This run uses the ASAP7 PDK with modified .lib files. The gates' delay, capacitance and power values were changed, so the results differ from those of the original ASAP7. The other PDK files (.lef, .gds, wire RC) are unchanged.

<file path="src/rtl/apb_master_bridge.sv">
// APB initiator: turns single-beat CPU commands into APB transfers to the GPIO/UART
// slaves, with region decode, a wait-state timeout and one response per command.
//
// state  | meaning
// IDLE   | ready for a command; decode picks SETUP or an immediate decode-error RESP
// SETUP  | psel driven, pen low, address/data/direction presented
// ACCESS | pen high, waiting for pready or the wait-state limit
// RESP   | one-cycle rsp_valid pulse, bus released
module apb_master_bridge #(
   parameter logic [3:0]  GPIO_REGION = 4'h1,
   parameter logic [3:0]  UART_REGION = 4'h2,
   parameter int unsigned TIMEOUT     = 255
) (
   input  logic        clk_i,
   input  logic        rst_i,
   input  logic        cmd_valid_i,
   output logic        cmd_ready_o,
   input  logic        cmd_wr_i,
   input  logic [31:0] cmd_addr_i,
   input  logic [31:0] cmd_wdata_i,
   output logic        rsp_valid_o,
   output logic [31:0] rsp_rdata_o,
   output logic [1:0]  rsp_err_o,
   output logic [31:0] pAdd_o,
   output logic [31:0] pwData_o,
   output logic [1:0]  psel_o,
   output logic        pen_o,
   output logic        pwr_o,
   input  logic [31:0] prdata_i,
   input  logic        pready_i,
   input  logic        pslverr_i,
   output logic        busy_o
);

   typedef enum logic [1:0] {
      S_IDLE   = 2'd0,
      S_SETUP  = 2'd1,
      S_ACCESS = 2'd2,
      S_RESP   = 2'd3
   } state_t;

   localparam logic [7:0] WAIT_LAST = 8'(TIMEOUT - 1);

   state_t      state_q;
   logic [7:0]  wait_q;
   logic        cmd_ready_q;
   logic        rsp_valid_q;
   logic [31:0] rsp_rdata_q;
   logic [1:0]  rsp_err_q;
   logic [31:0] paddr_q;
   logic [31:0] pwdata_q;
   logic [1:0]  psel_q;
   logic        pen_q;
   logic        pwr_q;
   logic        busy_q;
   logic [1:0]  psel_d;

   always_comb begin
      psel_d = 2'b00;
      if (cmd_addr_i[31:28] == GPIO_REGION) begin
         psel_d = 2'b01;
      end else if (cmd_addr_i[31:28] == UART_REGION) begin
         psel_d = 2'b10;
      end
   end

   always_ff @(posedge clk_i) begin
      if (rst_i) begin
         state_q     <= S_IDLE;
         wait_q      <= 8'd0;
         cmd_ready_q <= 1'b0;
         rsp_valid_q <= 1'b0;
         rsp_rdata_q <= 32'd0;
         rsp_err_q   <= 2'b00;
         paddr_q     <= 32'd0;
         pwdata_q    <= 32'd0;
         psel_q      <= 2'b00;
         pen_q       <= 1'b0;
         pwr_q       <= 1'b0;
         busy_q      <= 1'b0;
      end else begin
         rsp_valid_q <= 1'b0;
         case (state_q)
            S_IDLE: begin
               cmd_ready_q <= 1'b1;
               if (cmd_valid_i && cmd_ready_q) begin
                  cmd_ready_q <= 1'b0;
                  busy_q      <= 1'b1;
                  if (psel_d != 2'b00) begin
                     state_q  <= S_SETUP;
                     psel_q   <= psel_d;
                     paddr_q  <= cmd_addr_i;
                     pwdata_q <= cmd_wdata_i;
                     pwr_q    <= cmd_wr_i;
                  end else begin
                     // Unmapped region: answer straight away without touching the bus.
                     state_q     <= S_RESP;
                     rsp_valid_q <= 1'b1;
                     rsp_err_q   <= 2'b10;
                     rsp_rdata_q <= 32'd0;
                  end
               end
            end
            S_SETUP: begin
               pen_q   <= 1'b1;
               wait_q  <= 8'd0;
               state_q <= S_ACCESS;
            end
            S_ACCESS: begin
               if (pready_i || (wait_q == WAIT_LAST)) begin
                  state_q     <= S_RESP;
                  rsp_valid_q <= 1'b1;
                  psel_q      <= 2'b00;
                  pen_q       <= 1'b0;
                  pwr_q       <= 1'b0;
                  // A late pready on the limit cycle still completes normally.
                  if (pready_i) begin
                     rsp_err_q   <= {1'b0, pslverr_i};
                     rsp_rdata_q <= (!pwr_q && !pslverr_i) ? prdata_i : 32'd0;
                  end else begin
                     rsp_err_q   <= 2'b11;
                     rsp_rdata_q <= 32'd0;
                  end
               end else begin
                  wait_q <= wait_q + 8'd1;
               end
            end
            S_RESP: begin
               state_q     <= S_IDLE;
               busy_q      <= 1'b0;
               cmd_ready_q <= 1'b1;
            end
            default: begin
               state_q <= S_IDLE;
            end
         endcase
      end
   end

   assign cmd_ready_o = cmd_ready_q;
   assign rsp_valid_o = rsp_valid_q;
   assign rsp_rdata_o = rsp_rdata_q;
   assign rsp_err_o   = rsp_err_q;
   assign pAdd_o      = paddr_q;
   assign pwData_o    = pwdata_q;
   assign psel_o      = psel_q;
   assign pen_o       = pen_q;
   assign pwr_o       = pwr_q;
   assign busy_o      = busy_q;

endmodule

</file>
<file path="config.mk">
export PLATFORM = asap7
export DESIGN_NAME = apb_master_bridge
export DESIGN_NICKNAME = d
export VERILOG_FILES = /design/src/rtl/apb_master_bridge.sv
export SDC_FILE = /design/constraint.sdc
export NUM_CORES = 1
export LEC_CHECK = 0
export BUFFER_PORTS_ARGS = -buffer_cell BUFx2_ASAP7_75t_R
export CORE_ASPECT_RATIO = 0.5
export CORE_MARGIN = 1.2
export CORE_UTILIZATION = 35
export CORNER = TC
export CTS_CLUSTER_DIAMETER = 30
export CTS_CLUSTER_SIZE = 12
export DETAILED_ROUTE_END_ITERATION = 6
export PLACE_DENSITY = 0.73
export SYNTH_ARGS = -nofsm -noshare
export SYNTH_HDL_FRONTEND = slang
export SYNTH_SLANG_ARGS = --single-unit
export TC_NLDM_LIB_FILES = /design/modified/asap7sc7p5t_AO_RVT_TT_nldm_211120.lib /design/modified/asap7sc7p5t_INVBUF_RVT_TT_nldm_220122.lib /design/modified/asap7sc7p5t_OA_RVT_TT_nldm_211120.lib /design/modified/asap7sc7p5t_SIMPLE_RVT_TT_nldm_211120.lib /design/modified/asap7sc7p5t_SEQ_RVT_TT_nldm_220123.lib
</file>
<file path="constraint.sdc">
# times in ps, capacitances in fF
create_clock -name clk_i -period 180 [get_ports clk_i]
set_clock_uncertainty 15 [all_clocks]
set_input_delay 9 -clock clk_i [delete_from_list [all_inputs] [get_ports clk_i]]
set_output_delay 9 -clock clk_i [all_outputs]
set_load 5 [all_outputs]
</file>
<file path="asap7_excerpts/config.mk">
# From asap7/config.mk (excerpt)
# A value set with ?= is a default, which the design's own settings replace.
export DONT_USE_CELLS          = *x1p*_ASAP7* *xp*_ASAP7*
export DONT_USE_CELLS          += SDF* ICG*
export MIN_ROUTING_LAYER       ?= M2
export MIN_CLK_ROUTING_LAYER   ?= M4
export MAX_ROUTING_LAYER       ?= M7
</file>
<file path="asap7_excerpts/tech.lef">
# From asap7/lef/asap7_tech_1x_201209.lef (excerpt)
LAYER M1
  TYPE ROUTING ;
  DIRECTION VERTICAL ;
  PITCH 0.036 ;
  WIDTH 0.018 ;
END M1
LAYER M2
  TYPE ROUTING ;
  DIRECTION HORIZONTAL ;
  WIDTH 0.018 ;
  PITCH 0.045 0.036 ;
END M2
LAYER M3
  TYPE ROUTING ;
  DIRECTION VERTICAL ;
  PITCH 0.036 ;
  WIDTH 0.018 ;
END M3
LAYER M4
  TYPE ROUTING ;
  DIRECTION HORIZONTAL ;
  PITCH 0.048 ;
  WIDTH 0.024 ;
END M4
LAYER M5
  TYPE ROUTING ;
  DIRECTION VERTICAL ;
  PITCH 0.048 ;
  WIDTH 0.024 ;
END M5
LAYER M6
  TYPE ROUTING ;
  DIRECTION HORIZONTAL ;
  PITCH 0.064 ;
  WIDTH 0.032 ;
END M6
LAYER M7
  TYPE ROUTING ;
  DIRECTION VERTICAL ;
  PITCH 0.064 ;
  WIDTH 0.032 ;
  TYPE ROUTING ;
  DIRECTION VERTICAL ;
END M7
# From asap7/lef/asap7sc7p5t_28_R_1x_220121a.lef (excerpt)
SITE asap7sc7p5t
  CLASS CORE ;
  SIZE 0.054 BY 0.270 ;
END asap7sc7p5t
</file>
<file path="asap7_excerpts/setRC.tcl">
# From asap7/setRC.tcl (excerpt)
# Resistance in kohm and capacitance in fF, per um of wire. Final timing uses extracted values instead.
set_layer_rc -layer M2 -resistance 4.62311E-02 -capacitance 1.84542E-01
set_layer_rc -layer M3 -resistance 3.63251E-02 -capacitance 1.53955E-01
set_layer_rc -layer M4 -resistance 2.03083E-02 -capacitance 1.89434E-01
set_layer_rc -layer M5 -resistance 1.93005E-02 -capacitance 1.71593E-01
set_layer_rc -layer M6 -resistance 1.18619E-02 -capacitance 1.76146E-01
set_layer_rc -layer M7 -resistance 1.25311E-02 -capacitance 1.47030E-01
set_wire_rc -signal -resistance 3.23151E-02 -capacitance 1.73323E-01
set_wire_rc -clock -resistance 5.13971E-02 -capacitance 1.44549E-01
</file>
<file path="asap7_excerpts/modified/cells.lib">
/* modified .lib (not the original values) */
/* Excerpt of the modified library that the flow read. It holds, for a selection of cell families,
   the type with the most total area after synthesis of the first run. Some cells of the worst setup
   path after synthesis of the first run are included. Some of that path's arcs have their delay
   table, with only the index points near the path's slews and loads. Where several tables fit an
   arc's edges, the slowest sets its delay; tables that set no delay on this path are left out.
   Further tables are examples, with their first few index points only. All files have the units and
   conditions of the first. Other cells, attributes and tables are omitted. */
/* /design/modified/asap7sc7p5t_AO_RVT_TT_nldm_211120.lib (modified) */
library (asap7sc7p5t_AO_RVT_TT_nldm_211120) {
  delay_model : table_lookup;
  capacitive_load_unit (1,ff);
  leakage_power_unit : "1pW";
  time_unit : "1ps";
  voltage_unit : "1V";
  input_threshold_pct_fall : 50;
  input_threshold_pct_rise : 50;
  nom_voltage : 0.7;
  output_threshold_pct_fall : 50;
  output_threshold_pct_rise : 50;
  slew_lower_threshold_pct_fall : 10;
  slew_lower_threshold_pct_rise : 10;
  slew_upper_threshold_pct_fall : 90;
  slew_upper_threshold_pct_rise : 90;
  lu_table_template (delay_template_7x7_x1) {
    variable_1 : input_net_transition;
    variable_2 : total_output_net_capacitance;
  }
  power_lut_template (power_template_7x7_x1) {
    variable_1 : input_transition_time;
    variable_2 : total_output_net_capacitance;
  }
  cell (AO21x1_ASAP7_75t_R) {
    area : 0.08748;
    leakage_power () {
      value : 183.213;
    }
    pin (Y) {
      direction : output;
      function : "(A1 * A2) + (B)";
      max_capacitance : 46.08;
      internal_power () {
        related_pin : "B";
        when : "(!A1 * !A2)";
        rise_power (power_template_7x7_x1) {
          index_1 ("5, 10");
          index_2 ("0.72, 1.44");
          values ( \
            "0.0859112, 0.0893571", \
            "0.0823752, 0.0856264" \
          );
        }
      }
    }
    pin (A1) {
      direction : input;
      capacitance : 0.45038;
    }
    pin (A2) {
      direction : input;
      capacitance : 0.461716;
    }
    pin (B) {
      direction : input;
      capacitance : 0.462297;
    }
  }
  cell (AO32x1_ASAP7_75t_R) {
    area : 0.11664;
    pin (Y) {
      direction : output;
      function : "(A1 * A2 * A3) + (B1 * B2)";
      max_capacitance : 46.08;
      timing () {
        related_pin : "A3";
        timing_sense : positive_unate;
        timing_type : combinational;
        when : "(A1 * A2 * B1 * !B2)";
        cell_fall (delay_template_7x7_x1) {
          index_1 ("5, 10");
          index_2 ("0.72, 1.44");
          values ( \
            "27.4598, 30.6345", \
            "28.7539, 31.9172" \
          );
        }
      }
    }
    pin (A1) {
      direction : input;
      capacitance : 0.406943;
    }
    pin (A2) {
      direction : input;
      capacitance : 0.337666;
    }
    pin (A3) {
      direction : input;
      capacitance : 0.376915;
    }
    pin (B1) {
      direction : input;
      capacitance : 0.358871;
    }
    pin (B2) {
      direction : input;
      capacitance : 0.324918;
    }
  }
}
/* /design/modified/asap7sc7p5t_INVBUF_RVT_TT_nldm_220122.lib (modified) */
library (asap7sc7p5t_INVBUF_RVT_TT_nldm_211120) {
  lu_table_template (delay_template_7x7_x1) {
    variable_1 : input_net_transition;
    variable_2 : total_output_net_capacitance;
  }
  cell (BUFx6f_ASAP7_75t_R) {
    area : 0.1458;
    leakage_power () {
      value : 839.008;
    }
    pin (Y) {
      direction : output;
      function : "A";
      max_capacitance : 184.32;
      timing () {
        related_pin : "A";
        timing_sense : positive_unate;
        timing_type : combinational;
        cell_fall (delay_template_7x7_x1) {
          index_1 ("10, 20, 40");
          index_2 ("2.88, 5.76");
          values ( \
            "15.3866, 17.3445", \
            "18.4965, 20.4266", \
            "23.7281, 25.754" \
          );
        }
      }
    }
    pin (A) {
      direction : input;
      capacitance : 0.92621;
    }
  }
  cell (INVx1_ASAP7_75t_R) {
    area : 0.04374;
    leakage_power () {
      value : 85.4352;
    }
    pin (Y) {
      direction : output;
      function : "!A";
      max_capacitance : 46.08;
      timing () {
        related_pin : "A";
        timing_sense : negative_unate;
        timing_type : combinational;
        cell_rise (delay_template_7x7_x1) {
          index_1 ("5, 10, 20");
          index_2 ("0.72, 1.44, 2.88");
          values ( \
            "5.04222, 7.18411, 11.3701", \
            "6.35053, 8.47961, 12.6384", \
            "8.46304, 11.1461, 15.4502" \
          );
        }
      }
    }
    pin (A) {
      direction : input;
      capacitance : 0.657124;
    }
  }
}
/* /design/modified/asap7sc7p5t_OA_RVT_TT_nldm_211120.lib (modified) */
library (asap7sc7p5t_OA_RVT_TT_nldm_211120) {
  lu_table_template (delay_template_7x7_x1) {
    variable_1 : input_net_transition;
    variable_2 : total_output_net_capacitance;
  }
  power_lut_template (power_template_7x7_x1) {
    variable_1 : input_transition_time;
    variable_2 : total_output_net_capacitance;
  }
  cell (OA211x2_ASAP7_75t_R) {
    area : 0.11664;
    leakage_power () {
      value : 218.655;
    }
    pin (Y) {
      direction : output;
      function : "(A1 * B * C) + (A2 * B * C)";
      max_capacitance : 92.16;
      timing () {
        related_pin : "A1";
        timing_sense : positive_unate;
        timing_type : combinational;
        cell_rise (delay_template_7x7_x1) {
          index_1 ("5, 10, 20");
          index_2 ("1.44, 2.88, 5.76");
          values ( \
            "13.2851, 15.3993, 18.9293", \
            "13.9966, 16.1136, 19.6393", \
            "15.5596, 17.6689, 21.1843" \
          );
        }
      }
      internal_power () {
        related_pin : "C";
        when : "(!A1 * A2 * B)";
        rise_power (power_template_7x7_x1) {
          index_1 ("5, 10, 20");
          index_2 ("1.44, 2.88, 5.76");
          values ( \
            "0.184276, 0.190328, 0.198062", \
            "0.182345, 0.188535, 0.1968", \
            "0.180971, 0.186685, 0.194453" \
          );
        }
      }
    }
    pin (A1) {
      direction : input;
      capacitance : 0.53202;
    }
    pin (A2) {
      direction : input;
      capacitance : 0.56343;
    }
    pin (B) {
      direction : input;
      capacitance : 0.429255;
    }
    pin (C) {
      direction : input;
      capacitance : 0.440855;
    }
  }
}
/* /design/modified/asap7sc7p5t_SIMPLE_RVT_TT_nldm_211120.lib (modified) */
library (asap7sc7p5t_SIMPLE_RVT_TT_nldm_211120) {
  lu_table_template (delay_template_7x7_x1) {
    variable_1 : input_net_transition;
    variable_2 : total_output_net_capacitance;
  }
  cell (AND2x2_ASAP7_75t_R) {
    area : 0.08748;
    leakage_power () {
      value : 280.1;
    }
    pin (Y) {
      direction : output;
      function : "(A * B)";
      max_capacitance : 92.16;
    }
    pin (A) {
      direction : input;
      capacitance : 0.367328;
    }
    pin (B) {
      direction : input;
      capacitance : 0.400005;
    }
  }
  cell (AND5x2_ASAP7_75t_R) {
    area : 0.2916;
    pin (Y) {
      direction : output;
      function : "(A * B * C * D * E)";
      max_capacitance : 368.64;
      timing () {
        related_pin : "D";
        timing_sense : positive_unate;
        timing_type : combinational;
        cell_rise (delay_template_7x7_x1) {
          index_1 ("10, 20");
          index_2 ("5.76, 11.52");
          values ( \
            "35.4246, 44.6124", \
            "36.9695, 46.1526" \
          );
        }
      }
    }
    pin (A) {
      direction : input;
      capacitance : 0.758035;
    }
    pin (B) {
      direction : input;
      capacitance : 0.721218;
    }
    pin (C) {
      direction : input;
      capacitance : 0.743142;
    }
    pin (D) {
      direction : input;
      capacitance : 0.72019;
    }
    pin (E) {
      direction : input;
      capacitance : 0.71055;
    }
  }
  cell (NAND2x1_ASAP7_75t_R) {
    area : 0.08748;
    leakage_power () {
      value : 108.57;
    }
    pin (Y) {
      direction : output;
      function : "(!A) + (!B)";
      max_capacitance : 46.08;
    }
    pin (A) {
      direction : input;
      capacitance : 0.782245;
    }
    pin (B) {
      direction : input;
      capacitance : 0.782361;
    }
  }
  cell (NAND2x2_ASAP7_75t_R) {
    area : 0.1458;
    pin (Y) {
      direction : output;
      function : "(!A) + (!B)";
      max_capacitance : 92.16;
      timing () {
        related_pin : "B";
        timing_sense : negative_unate;
        timing_type : combinational;
        cell_fall (delay_template_7x7_x1) {
          index_1 ("10, 20");
          index_2 ("2.88, 5.76, 11.52");
          values ( \
            "8.48005, 11.8925, 18.5979", \
            "10.7524, 14.4838, 21.1253" \
          );
        }
      }
    }
    pin (A) {
      direction : input;
      capacitance : 1.51842;
    }
    pin (B) {
      direction : input;
      capacitance : 1.61122;
    }
  }
  cell (NOR2x1_ASAP7_75t_R) {
    area : 0.08748;
    leakage_power () {
      value : 99.296;
    }
    pin (Y) {
      direction : output;
      function : "(!A * !B)";
      max_capacitance : 46.08;
    }
    pin (A) {
      direction : input;
      capacitance : 1.11151;
    }
    pin (B) {
      direction : input;
      capacitance : 1.12907;
    }
  }
  cell (NOR2x2_ASAP7_75t_R) {
    area : 0.1458;
    pin (Y) {
      direction : output;
      function : "(!A * !B)";
      max_capacitance : 92.16;
      timing () {
        related_pin : "A";
        timing_sense : negative_unate;
        timing_type : combinational;
        cell_rise (delay_template_7x7_x1) {
          index_1 ("5, 10, 20");
          index_2 ("1.44, 2.88");
          values ( \
            "8.01102, 10.468", \
            "9.29212, 11.765", \
            "11.3129, 14.075" \
          );
        }
      }
    }
    pin (A) {
      direction : input;
      capacitance : 2.14318;
    }
    pin (B) {
      direction : input;
      capacitance : 2.27642;
    }
  }
  cell (OR4x1_ASAP7_75t_R) {
    area : 0.10206;
    leakage_power () {
      value : 126.134;
    }
    pin (Y) {
      direction : output;
      function : "(A) + (B) + (C) + (D)";
      max_capacitance : 46.08;
      timing () {
        related_pin : "A";
        timing_sense : positive_unate;
        timing_type : combinational;
        cell_rise (delay_template_7x7_x1) {
          index_1 ("5, 10, 20");
          index_2 ("0.72, 1.44, 2.88");
          values ( \
            "6.88321, 8.44672, 11.4165", \
            "7.74761, 9.30373, 12.2762", \
            "9.23421, 10.7912, 13.7676" \
          );
        }
      }
    }
    pin (A) {
      direction : input;
      capacitance : 0.447131;
    }
    pin (B) {
      direction : input;
      capacitance : 0.413891;
    }
    pin (C) {
      direction : input;
      capacitance : 0.410833;
    }
    pin (D) {
      direction : input;
      capacitance : 0.425424;
    }
  }
  cell (XOR2x2_ASAP7_75t_R) {
    area : 0.16038;
    leakage_power () {
      value : 516.877;
    }
    pin (Y) {
      direction : output;
      function : "(A * !B) + (!A * B)";
      max_capacitance : 92.16;
      timing () {
        related_pin : "A";
        timing_sense : positive_unate;
        timing_type : combinational;
        when : "!B";
        cell_rise (delay_template_7x7_x1) {
          index_1 ("5, 10");
          index_2 ("1.44, 2.88");
          values ( \
            "15.6782, 18.3371", \
            "16.4992, 19.1563" \
          );
        }
      }
    }
    pin (A) {
      direction : input;
      capacitance : 1.00371;
    }
    pin (B) {
      direction : input;
      capacitance : 1.05951;
    }
  }
}
/* /design/modified/asap7sc7p5t_SEQ_RVT_TT_nldm_220123.lib (modified) */
library (asap7sc7p5t_SEQ_RVT_TT_nldm_220123) {
  lu_table_template (delay_template_7x7) {
    variable_1 : input_net_transition;
    variable_2 : total_output_net_capacitance;
  }
  power_lut_template (passive_power_template_7x1) {
    variable_1 : input_transition_time;
  }
  cell (DFFHQNx1_ASAP7_75t_R) {
    area : 0.2916;
    leakage_power () {
      value : 282.577;
    }
    pin (QN) {
      direction : output;
      function : "IQN";
      max_capacitance : 46.08;
      timing () {
        related_pin : "CLK";
        timing_sense : non_unate;
        timing_type : rising_edge;
        cell_fall (delay_template_7x7) {
          index_1 ("5, 10");
          index_2 ("0.72, 1.44");
          values ( \
            "40.4029, 45.0599", \
            "41.9504, 46.6062" \
          );
        }
      }
    }
    pin (CLK) {
      direction : input;
      capacitance : 0.365547;
      internal_power () {
        when : "(!D * !QN)";
        fall_power (passive_power_template_7x1) {
          index_1 ("5, 10, 20");
          values ( \
            "0.614006, 0.610333, 0.604021" \
          );
        }
      }
    }
    pin (D) {
      direction : input;
      capacitance : 0.430293;
    }
    ff (IQN,IQNN) {
      clocked_on : "CLK";
      next_state : "!D";
    }
  }
}
</file>
(results with the modified .lib)
# Use of the excerpt's cells after synthesis of the first run
synth_cell_usage:
  columns: ["cell", "n", "area_um2"]
  rows:
  - ["DFFHQNx1", 115, 33.534]
  - ["OA211x2", 65, 7.582]
  - ["AO21x1", 69, 6.036]
  - ["INVx1", 116, 5.074]
  - ["BUFx6f", 32, 4.666]
  - ["AO32x1", 34, 3.966]
  - ["AND2x2", 12, 1.050]
  - ["NOR2x1", 7, 0.612]
  - ["NAND2x1", 6, 0.525]
  - ["OR4x1", 4, 0.408]
  - ["XOR2x2", 2, 0.321]
  - ["AND5x2", 1, 0.292]
  - ["NAND2x2", 2, 0.292]
  - ["NOR2x2", 1, 0.146]
  - ["other types (14)", 87, 7.815]
  - ["all cells", 553, 72.317]

# Worst setup path after synthesis of the first run, arc by arc
# Ideal clock, no wire load.
synth_launch:
  kind: "register -> register"
  launch_clock_arrival_ps: 0.0
synth_path_arcs:
  columns: ["cell", "pins", "edge_in_out", "in_slew_ps", "load_cap_fF", "cell_delay_ps"]
  rows:
  - ["DFFHQNx1", "CLK to QN", "rise to fall", 0.0, 0.93, 40.2]
  - ["BUFx6f", "A to Y", "fall to fall", 18.3, 5.15, 19.5]
  - ["NOR2x2", "A to Y", "fall to rise", 9.3, 0.72, 7.9]
  - ["AND5x2", "D to Y", "rise to rise", 12.4, 2.97, 31.3]
  - ["OA211x2", "A1 to Y", "rise to rise", 16.3, 4.00, 18.5]
  - ["NAND2x2", "B to Y", "rise to fall", 12.9, 4.27, 10.8]
  - ["BUFx6f", "A to Y", "fall to fall", 14.3, 4.15, 17.6]
  - ["AO32x1", "A3 to Y", "fall to fall", 8.2, 0.93, 29.2]
  - ["BUFx6f", "A to Y", "fall to fall", 12.3, 0.43, 14.4]
synth_path_end:
  arrival_ps: 189.4
  t_required_ps: 160.9
  setup_slack_ps: -28.5

(results with the modified .lib)
==> out/metrics.yaml, run 1 <==
outcome:
  status: "complete, but fails checks"
  violations: "hold timing, setup timing"
logic_synthesis:
  synth_top_cell_area_share_pct: 46.4
  syn_area_per_cell_um2: 0.131
  yosys.area_share.adder_pct: 0
  synth_compound_area_share_pct: 27.5
  synth-xor-area-share_pct: 0.444
  yosys_warnings: 1
  synth_cells: 553
  ys_top_cells_by_area: "DFFHQNx1 (46%), OA211x2 (10%), AO21x1 (8.3%)"
  synth.largest_area_cell: "DFFHQNx1"
  synth_comb_area_leader: "compound AO/OA/AOI/OAI gates"
  ys_seq_elements: 115
  yosysSeqAreaShare_pct: 46.4
  synth-simple-area-share_pct: 7.12
  synth_area_um2: 72.3
  yosysUniqueCellTypes: 28
  syn-num-nets: 655
power_and_ir_drop:
  swShare_pct: 23.9
  power.internal_mw: 1.98
  p_per_area_mw_per_mm2: 20900
  p_comb_share_pct: 24.6
  leakagePower_nw: 235
  p_seq_share_pct: 34.8
  vdd_drop_max_uv: 7800
  power_frac_clock_pct: 40.6
  power.switching_mw: 0.624
route:
  dr_total_vias: 7771
  wl_m3_um: 1320
  wl_um: 2480
  first_iter_violations: 140
  wl_m2_um: 749
  route.m4.wl_um: 208
  via_per_inst: 6.37
  drtPass1Iterations: 4
  drtAntennaViolNets: 0
  drcViolationCount: 0
  wl_per_cell_um: 2.03
clock_tree:
  cts_tree: "built"
  clock_latency_ps: 65
  htreeDepth: 4
  cts_root_buffer: "BUFx4"
  cts.clk_slew.worst_paths_ps: 12
  numCtsBuffers: 17
  cts_buffer_depth: 2
  cts.sinks: 115
placement:
  hpwlAfterDp_um: 1260
  portBuffers: 206
  gp_congestion: 0.535
layout:
  area_growth_pct: 72.3
  final_core_util_pct: 61.6
  finalNetCount: 1234
  drive_above_1_share_pct: 67.5
  antenna_cells: 0
floorplanning:
  die_area_um2: 286
  die_w_um: 22.7
  io_pins: 207
  core_um2: 202
  initial_core_util_pct: 35.7
  die_y_um: 12.6
  num_rows: 37
setup_path:
  crit_type: "flip-flop to flip-flop"
  worstPathMaxFanout: 10
  crit_required_ps: 218
  crit_path_start_kind: "flip-flop"
  setup.worst_path.end_class: "flip-flop"
  cp.arrival_ps: 232
global_route:
  grt_start_max_net_pins: 44
  grt_overflow: 0
  track_usage_pct: 8.48
  grt_pass1_vias: 6517
  grt_pass1_wl_um: 3110
timing:
  drv_slew: 0
  tightest_slew_ps: 65.1
  fmax_mhz: 5160
  min_period_over_period_pct: 108
  setup_viol: 101
  post-route-min-period_ps: 194
  rsz0062_at_grt: "true"
  slew-limit-headroom_pct: 79.7
  setup_ws_ps: -13.8
  finalHoldViolations: 46
  holdWs_ps: -25.6
hold_path:
  min_path_type: "input pin to flip-flop"
job:
  cap_viol_max_count: 0
-- cell type report --
type                            count  area, um2
Fill cell                         856       77.7
Timing Repair Buffer              640       49.9
Sequential cell                   115       33.5
Multi-Input combinational cell    241       26.3
Clock buffer                       26       6.98
Inverter                          117       5.16
Tap cell                           74       2.16
Clock inverter                      6      0.496
-- worst paths after layout --
check                                     from         endpoint  slack, ps  cells past startpoint
worst max-delay path                 wait_q[5]  rsp_rdata_o[18]        -14                      6
worst min register to register      pAdd_o[31]       pAdd_o[31]         32                      2
worst min-delay path            cmd_wdata_i[0]      pwData_o[0]        -26                      4
worst max register to register       wait_q[5]  rsp_rdata_o[18]        -14                      6
-- power by group through the flow --
stage / sequential [mW] / combinational [mW] / clock [mW]
final: 0.906 / 0.642 / 1.06
after global routing: 0.907 / 0.665 / 1.09
after CTS: 0.907 / 0.552 / 1.06
after detailed placement: 0.929 / 0.433 / 0
after global placement: 0.928 / 0.429 / 0
after floorplan: 0.926 / 0.331 / 0
-- cells in the mapped netlist --
library cell and n:
AND2x2 12, AND3x1 5, AND4x1 5, AND5x1 2, AND5x2 1, AO21x1 69, AO32x1 34, AOI211x1 2
AOI21x1 4, AOI221x1 2, BUFx2 45, BUFx3 4, BUFx6f 32, DFFHQNx1 115, INVx1 116, INVx2 1
NAND2x1 6, NAND2x2 2, NOR2x1 7, NOR2x2 1, OA211x2 65, OA21x2 6, OAI21x1 4, OR2x2 3
OR3x1 3, OR4x1 4, OR4x2 1, XOR2x2 2
-- placed cells by master (no fill, tap or decap), types with 3 or more instances in the layout --
| master | n |
|---|---|
| AND3x1 | 4 |
| DFFHQNx1 | 115 |
| BUFx24 | 8 |
| OR4x1 | 4 |
| BUFx6f | 22 |
| NAND2x1 | 5 |
| BUFx2 | 577 |
| AO32x1 | 34 |
| AND4x1 | 5 |
| INVx2 | 4 |
| OA21x2 | 6 |
| AND2x2 | 9 |
| OAI21x1 | 4 |
| INVx4 | 5 |
| NOR2x1 | 7 |
| AO21x1 | 69 |
| OA211x2 | 65 |
| BUFx10 | 16 |
| BUFx3 | 34 |
| NAND2x2 | 3 |
| AND2x4 | 3 |
| OR3x1 | 3 |
| OR2x2 | 3 |
| AND5x2 | 4 |
| AOI21x1 | 4 |
| BUFx12f | 6 |
| INVx1 | 114 |
-- per-stage QoR --
step                      std cells  area (um2)  power, mW  setup slack [ps]  setup TNS, ps
after floorplan                 553        73.1       1.26             -24.6          -1649
after global placement          795        85.7       1.36             -24.5          -1347
after detailed placement        795        85.7       1.36             -27.4          -1533
after CTS                      1006         108       2.52             -10.8           -756
after global routing           1219         125       2.66             -15.8          -1311
final                          1219         125       2.61             -13.8           -913
-- metal layers --
layer,global-route usage (%),up-vias
M1,-,2996
M2,15.9,3965
M3,17.8,592
M4,3.33,216
M5,4.46,2
M6,0,0
M7,0,-
-- critical path, cell delays in order (launching register included) --
cell and delay, ps:
DFFHQNx1 56, NOR2x2 12, AND5x2 20, OA211x2 18, NAND2x2 14, BUFx6f 19, AO32x1 23
-- timing repair --
| action | CTS | global route |
|---|---|---|
| gates resized for setup | 37 | 16 |
| hold buffers | 168 | 205 |
| cloned | 7 | 2 |
| pin swaps | 23 | 7 |
| setup buffers | 4 | 9 |
| hold endpoints to repair | 114 | 113 |
| setup endpoints to repair | 108 | 111 |
-- cells by family (layout without fill, tap and decap cells) --
| logic type | Yosys count | count (layout) |
|---|---|---|
| AOI/OAI and AO/OA | 186 | 186 |
| xor gates and xnor gates | 2 | 2 |
| buffers and inverters | 198 | 789 |
| DFF | 115 | 115 |
| and+or+nand+nor | 52 | 53 |
-- state kept, by name, indices dropped and copies added, names as in the netlist --
signal and flops:
pAdd_o 32, pwData_o 32, rsp_rdata_o 32, wait_q 8, psel_o 2, rsp_err_o 2, state_q 2, busy_o 1
cmd_ready_o 1, pen_o 1, pwr_o 1, rsp_valid_o 1
Power figures use the tool's default switching activity.
==> run 2, diff against run 1 <==
CAP_MARGIN = 10   (was default)
PLACE_DENSITY = default   (was 0.73)
(results with the modified .lib)
==> run 2 against run 1 <==
Effect of this change:
- the run still ends with hold timing, setup timing unresolved
- die area unchanged
- cell count increased by 0.16%
- critical path depth unchanged
- routed wire length decreased by 6.9%
- largest cell class unchanged
- worst hold slack improved by 2.1 ps
- combinational power decreased by 2%
- register-to-register slack about the same
==> out/metrics.yaml, run 2 (synthesized netlist as in run 1, its figures left out) <==
setup_path:
  cp.arrival_ps: 228  # was 232 ps
  crit_required_ps: 215  # was 218 ps
  crit_path_start_kind: "flip-flop"  # unchanged
  r2r_setup_slack_ps: -13  # was -14 ps
  setup.worst_path.end_class: "flip-flop"  # unchanged
  reg2reg_depth: 6  # unchanged
  rr_endpoint: "rsp_rdata_o[29]"  # was rsp_rdata_o[18]
  max_stage_delay_ps: 54  # was 56 ps
  crit_slowest_cell: "DFFHQNx1"  # unchanged
  crit_type: "flip-flop to flip-flop"  # unchanged
  worstPathMaxFanout: 11  # was 10
  path_cells: "NOR2x2, AND5x2, OA211x2, NAND2x2, BUFx6f, AO32x1"  # unchanged
  r2r_start: "wait_q[4]"  # was wait_q[5]
power_and_ir_drop:
  leakagePower_nw: 226  # was 235 nW
  p_per_area_mw_per_mm2: 19300  # was 20900 mW/mm2
  vdd_drop_max_uv: 7470  # was 7800 uV
  swShare_pct: 24.3  # was 23.9%
  power.internal_mw: 1.79  # was 1.98 mW
  p_seq_share_pct: 38.4  # was 34.8%
  power_frac_clock_pct: 34.9  # was 40.6%
  power.switching_mw: 0.575  # was 0.624 mW
  p_comb_share_pct: 26.6  # was 24.6%
global_route:
  grt_start_max_net_pins: 44  # unchanged
  grt_pass1_vias: 6421  # was 6517
  grt_overflow: 0  # unchanged
  grt_pass1_wl_um: 3060  # was 3110 um
  track_usage_pct: 8.23  # was 8.48%
route:
  via_per_inst: 6.20  # was 6.37
  wl_m3_um: 1180  # was 1320 um
  route.m4.wl_um: 179  # was 208 um
  wl_um: 2310  # was 2480 um
  drcViolationCount: 0  # unchanged
  wl_m2_um: 779  # was 749 um
  first_iter_violations: 133  # was 140
  dr_total_vias: 7576  # was 7771
  drtPass1Iterations: 4  # unchanged
  wl_per_cell_um: 1.89  # was 2.03 um
  drtAntennaViolNets: 0  # unchanged
placement:
  portBuffers: 206  # unchanged
  hpwlAfterDp_um: 1270  # was 1260 um
  gp_congestion: 0.534  # was 0.535
  post-place-ws_ps: -14.5  # was -27.4 ps
  postPlaceCellArea_um2: 85.8  # was 85.7 um2
clock_tree:
  cts.sinks: 115  # unchanged
  numCtsBuffers: 17  # unchanged
  cts_buffer_depth: 2  # unchanged
  cts.clk_slew.worst_paths_ps: 10  # was 12 ps
  clock_latency_ps: 64  # was 65 ps
  cts_tree: "built"  # unchanged
  cts_root_buffer: "BUFx4"  # unchanged
  htreeDepth: 4  # unchanged
layout:
  multi_input_area_um2: 26.0  # was 26.3 um2
  finalInstanceArea_um2: 122  # was 125 um2
  area_growth_pct: 69.1  # was 72.3%
  fill_cells: 892  # was 856
  final_cell_mix: "BUFx2 (580), DFFHQNx1 (115), INVx1 (114), AO21x1 (69), OA211x2 (65)"  # was BUFx2 (577), DFFHQNx1 (115), INVx1 (114), AO21x1 (69), OA211x2 (65)
  antenna_cells: 0  # unchanged
  drive_above_1_share_pct: 67.6  # was 67.5%
  regArea_um2: 33.5  # unchanged
  finalNetCount: 1238  # was 1234
  final_common_cell: "BUFx2"  # unchanged
timing:
  slew-limit-headroom_pct: 79.1  # was 79.7%
  min_period_over_period_pct: 107  # was 108%
  fmax_mhz: 5190  # was 5160 MHz
  setup_viol: 99  # was 101
  finalHoldViolations: 17  # was 46
  drv_slew: 0  # unchanged
  post-route-min-period_ps: 193  # was 194 ps
  setup_ws_ps: -12.8  # was -13.8 ps
  rsz0062_at_grt: "true"  # unchanged
  holdWs_ps: -23.5  # was -25.6 ps
  tightest_slew_ps: 66.8  # was 65.1 ps
hold_path:
  hold_start: "prdata_i[4]"  # was cmd_wdata_i[0]
  hold_depth: 4  # unchanged
  min_to: "rsp_rdata_o[4]"  # was pwData_o[0]
  min_path_type: "input pin to flip-flop"  # unchanged
floorplanning:
  die_area_um2: 286  # unchanged
  io_pins: 207  # unchanged
  core_um2: 202  # unchanged
  num_rows: 37  # unchanged
  die_w_um: 22.7  # unchanged
  die_y_um: 12.6  # unchanged
  initial_core_util_pct: 35.7  # unchanged
outcome:
  status: "complete, but fails checks"  # unchanged
  violations: "hold timing, setup timing"  # unchanged
job:
  cap_viol_max_count: 0  # unchanged
==> run 2: routing by layer <==
metal | global-route usage (%) | part of all wire (%) | up-vias
M1 | - | - | 2998
M3 | 16.6 | 51 | 490
M2 | 16.6 | 34 | 3900
M6 | 0 | 0 | 0
M5 | 3.91 | 7.1 | 2
M4 | 3.17 | 7.8 | 186
M7 | 0 | 0 | -
==> run 2: what timing repair did <==
item,in CTS,in global routing
endpoints found under the setup margin,103,111
gates resized for setup,38,7
setup buffers,8,5
gates cloned,9,1
endpoints found under the hold margin,113,113
hold buffers,170,205
pin swaps,15,13
==> run 2: how the worst max path moves through the flow <==
stage                          start         endpoint  slack [ps]  depth (start not counted)
after floorplan            wait_q[6]  rsp_rdata_o[23]         -25                          7
after global placement    state_q[1]   rsp_rdata_o[4]         -13                          6
after detailed placement  state_q[1]  rsp_rdata_o[17]         -15                          6
after CTS                  wait_q[4]  rsp_rdata_o[29]         -10                          6
after global routing       wait_q[4]  rsp_rdata_o[29]         -20                          6
final                      wait_q[4]  rsp_rdata_o[29]         -13                          6
==> run 2: critical path, delay by kind of cell (launching register included) <==
kind                   cells  cell delay [ps]
AO/OA/AOI/OAI              2               41
buffers and inverters      1               21
flip-flops                 1               54
AND/OR/NAND/NOR            3               46
==> run 2: cell type report <==
cell class,instances,area share (%)
clock buffers,26,4.49
flip-flops and latches,115,27.4
well taps,74,1.76
repair buffers,645,40.6
clock inverters,4,0.191
inverters,117,4.23
multi-input cells,240,21.3
==> run 2: power groups by stage <==
stage / Clock [mW] / Sequential, mW / Combinational (mW)
floorplan: 0 / 0.926 / 0.331
global placement: 0 / 0.928 / 0.432
detailed placement: 0 / 0.928 / 0.434
CTS: 0.832 / 0.909 / 0.544
global route: 0.860 / 0.910 / 0.657
finish: 0.825 / 0.909 / 0.630
==> run 2: metrics by stage <==
| step | cells | util (%) | total power [mW] | hold WS [ps] | TNS, ps |
|---|---|---|---|---|---|
| floorplan | 553 | - | 1.26 | -3.36 | -1649 |
| global placement | 793 | 42.4 | 1.36 | 13.2 | -630 |
| detailed placement | 793 | 42.4 | 1.36 | 13.3 | -719 |
| CTS | 1010 | 52.7 | 2.28 | -53.3 | -637 |
| global route | 1221 | 60.5 | 2.43 | -26.7 | -1473 |
| finish | 1221 | 60.5 | 2.36 | -23.5 | -862 |
==> run 3, diff against run 2 <==
CORE_UTILIZATION = 46   (was 35)
PLACE_DENSITY = 0.78   (was default)
(results with the modified .lib)
==> run 3 against run 2 <==
Effect of this change:
- the run still ends with hold timing, setup timing unresolved
- critical endpoint is now pAdd_o[31]
- sequential power about the same
- cell count shrank 0.16%
- first-iteration DRC count rose by 93%
- non-clock buffer count up 6
- critical path type unchanged
==> out/metrics.yaml, run 3 (synthesized netlist as in run 1, its figures left out) <==
outcome:
  status: "complete, but fails checks"  # unchanged
  violations: "hold timing, setup timing"  # unchanged
floorplanning:
  die_w_um: 20.1  # was 22.7 um
  die_y_um: 11.3  # was 12.6 um
  core_um2: 153  # was 202 um2
  num_rows: 32  # was 37
  die_area_um2: 227  # was 286 um2
  initial_core_util_pct: 47.4  # was 35.7%
  io_pins: 207  # unchanged
layout:
  area_growth_pct: 72.3  # was 69.1%
  final_cell_mix: "BUFx2 (577), INVx1 (115), DFFHQNx1 (115), AO21x1 (69), OA211x2 (65)"  # was BUFx2 (580), DFFHQNx1 (115), INVx1 (114), AO21x1 (69), OA211x2 (65)
  final_common_cell: "BUFx2"  # unchanged
  fin_cells: 1219  # was 1221
  fill_cells: 540  # was 892
  finalNetCount: 1244  # was 1238
  drive_above_1_share_pct: 67.8  # was 67.6%
  antenna_cells: 0  # unchanged
  finalInstanceArea_um2: 125  # was 122 um2
route:
  dr_total_vias: 8090  # was 7576
  wl_per_cell_um: 2.18  # was 1.89 um
  wl_um: 2660  # was 2310 um
  drcViolationCount: 0  # unchanged
  drtPass1Iterations: 4  # unchanged
  via_per_inst: 6.64  # was 6.20
  first_iter_violations: 257  # was 133
  drtAntennaViolNets: 0  # unchanged
clock_tree:
  htreeDepth: 4  # unchanged
  cts_buffer_depth: 2  # unchanged
  cts_tree: "built"  # unchanged
  cts_root_buffer: "BUFx4"  # unchanged
  clock_latency_ps: 65  # was 64 ps
  numCtsBuffers: 17  # unchanged
  cts.clk_slew.worst_paths_ps: 12  # was 10 ps
  cts.sinks: 115  # unchanged
setup_path:
  cp_top_family: "simple AND/OR/NAND/NOR gates"  # was flip-flops
  critPathBufInv: 3  # was 1
  crit_type: "flip-flop to flip-flop"  # unchanged
  r2r_start: "state_q[0]"  # was wait_q[4]
  worstPathMaxFanout: 7  # was 11
  cp.arrival_ps: 239  # was 228 ps
  reg2reg_depth: 7  # was 6
  crit_required_ps: 216  # was 215 ps
  rr_endpoint: "pAdd_o[31]"  # was rsp_rdata_o[29]
  path_cells: "BUFx3, AND2x4, AND3x4, NAND2x2, BUFx6f, BUFx12f, AND3x1"  # was NOR2x2, AND5x2, OA211x2, NAND2x2, BUFx6f, AO32x1
  r2r_setup_slack_ps: -23  # was -13 ps
  crit_path_start_kind: "flip-flop"  # unchanged
  setup.worst_path.end_class: "flip-flop"  # unchanged
  crit_slowest_cell: "DFFHQNx1"  # unchanged
  max_stage_delay_ps: 50  # was 54 ps
timing:
  post-route-min-period_ps: 203  # was 193 ps
  tightest_slew_ps: 106  # was 66.8 ps
  slew-limit-headroom_pct: 66.8  # was 79.1%
  holdWs_ps: -24.2  # was -23.5 ps
  setup_viol: 111  # was 99
  drv_slew: 0  # unchanged
  fmax_mhz: 4920  # was 5190 MHz
  rsz0062_at_grt: "true"  # unchanged
  setup_ws_ps: -23.3  # was -12.8 ps
  finalHoldViolations: 24  # was 17
  min_period_over_period_pct: 113  # was 107%
job:
  cap_viol_max_count: 0  # unchanged
global_route:
  grt_pass1_vias: 6574  # was 6421
  grt_overflow: 0  # unchanged
  grt_start_max_net_pins: 55  # was 44
  track_usage_pct: 10.7  # was 8.23%
  grt_pass1_wl_um: 3130  # was 3060 um
power_and_ir_drop:
  power.switching_mw: 0.625  # was 0.575 mW
  p_per_area_mw_per_mm2: 20100  # was 19300 mW/mm2
  power.internal_mw: 1.88  # was 1.79 mW
  vdd_drop_max_uv: 8450  # was 7470 uV
  p_seq_share_pct: 36.3  # was 38.4%
  swShare_pct: 25.0  # was 24.3%
  leakagePower_nw: 239  # was 226 nW
  power_frac_clock_pct: 36.4  # was 34.9%
  p_comb_share_pct: 27.2  # was 26.6%
placement:
  gp_congestion: 0.565  # was 0.534
  hpwlAfterDp_um: 1240  # was 1270 um
  postPlaceCellArea_um2: 85.8  # about the same
  portBuffers: 206  # unchanged
  dp.cells: 786  # was 793
hold_path:
  min_path_type: "input pin to flip-flop"  # unchanged
  hold_start: "prdata_i[20]"  # was prdata_i[4]
  min_to: "rsp_rdata_o[20]"  # was rsp_rdata_o[4]
  hold_depth: 4  # unchanged
run 3: cell types whose count changed in the layout (fill, tap and decap cells not counted), sizes merged:
cell / change
BUF: +6
INV: +2
run 3: tightest hold or removal path, stage by stage:
cell    delay [ps]
BUFx2           13
BUFx2           14
BUFx2           14
AO32x1          16
run 3: metal layers:
layer,vias to the layer above,GRT usage (%),wire (um)
M5,0,4.30,182
M2,4243,20.8,798
M7,-,0,0
M6,0,0,0
M3,659,23.1,1420
M1,3012,-,-
M4,176,4.20,261
run 3: timing repair:
item / 4_1_cts / 5_1_grt
gates cloned: 8 / 4
hold endpoints to repair: 115 / 113
pin swaps: 47 / 45
endpoints found under the setup margin: 107 / 112
setup buffers: 7 / 12
hold buffers: 168 / 204
gates resized for setup: 38 / 26
run 3: layout make-up:
type                    instances  area, um2  area share (%)
clock buffers                  26       5.96            4.79
clock inverters                 6      0.408           0.328
inverters                     117       5.16            4.14
multi-input cells             240       26.1            21.0
flip-flops and latches        115       33.5            26.9
well taps                      64       1.87            1.50
repair buffers                651       51.5            41.4
run 3: metrics by stage:
stage	hold slack, ps	utilization, %	setup slack [ps]	total power [mW]	TNS (ps)
after floorplan	-3.36	-	-24.6	1.26	-1649
after global placement	13.1	56.2	-12.1	1.37	-861
after detailed placement	13.2	56.2	-13.5	1.37	-1009
after CTS	-53.0	70.2	-10.5	2.37	-592
after global routing	-27.3	81.7	-26.9	2.56	-2182
final	-24.2	81.7	-23.3	2.50	-1794
run 3: power groups by stage:
stage | logic (mW) | registers [mW] | clock network, mW
finish | 0.682 | 0.909 | 0.913
global route | 0.703 | 0.910 | 0.942
CTS | 0.549 | 0.910 | 0.909
detailed placement | 0.443 | 0.930 | 0
global placement | 0.440 | 0.930 | 0
floorplan | 0.331 | 0.926 | 0
run 3: worst max-delay path by stage:
stage / slack, ps / depth (start not counted) / startpoint / to
6_report: -23 / 7 / state_q[0] / pAdd_o[31]
2_1_floorplan: -25 / 7 / wait_q[6] / rsp_rdata_o[23]
3_5_place_dp: -13 / 6 / wait_q[6] / rsp_err_o[0]
5_1_grt: -27 / 8 / state_q[0] / psel_o[1]
3_3_place_gp: -12 / 6 / wait_q[3] / rsp_err_o[0]
4_1_cts: -11 / 6 / wait_q[6] / rsp_err_o[0]
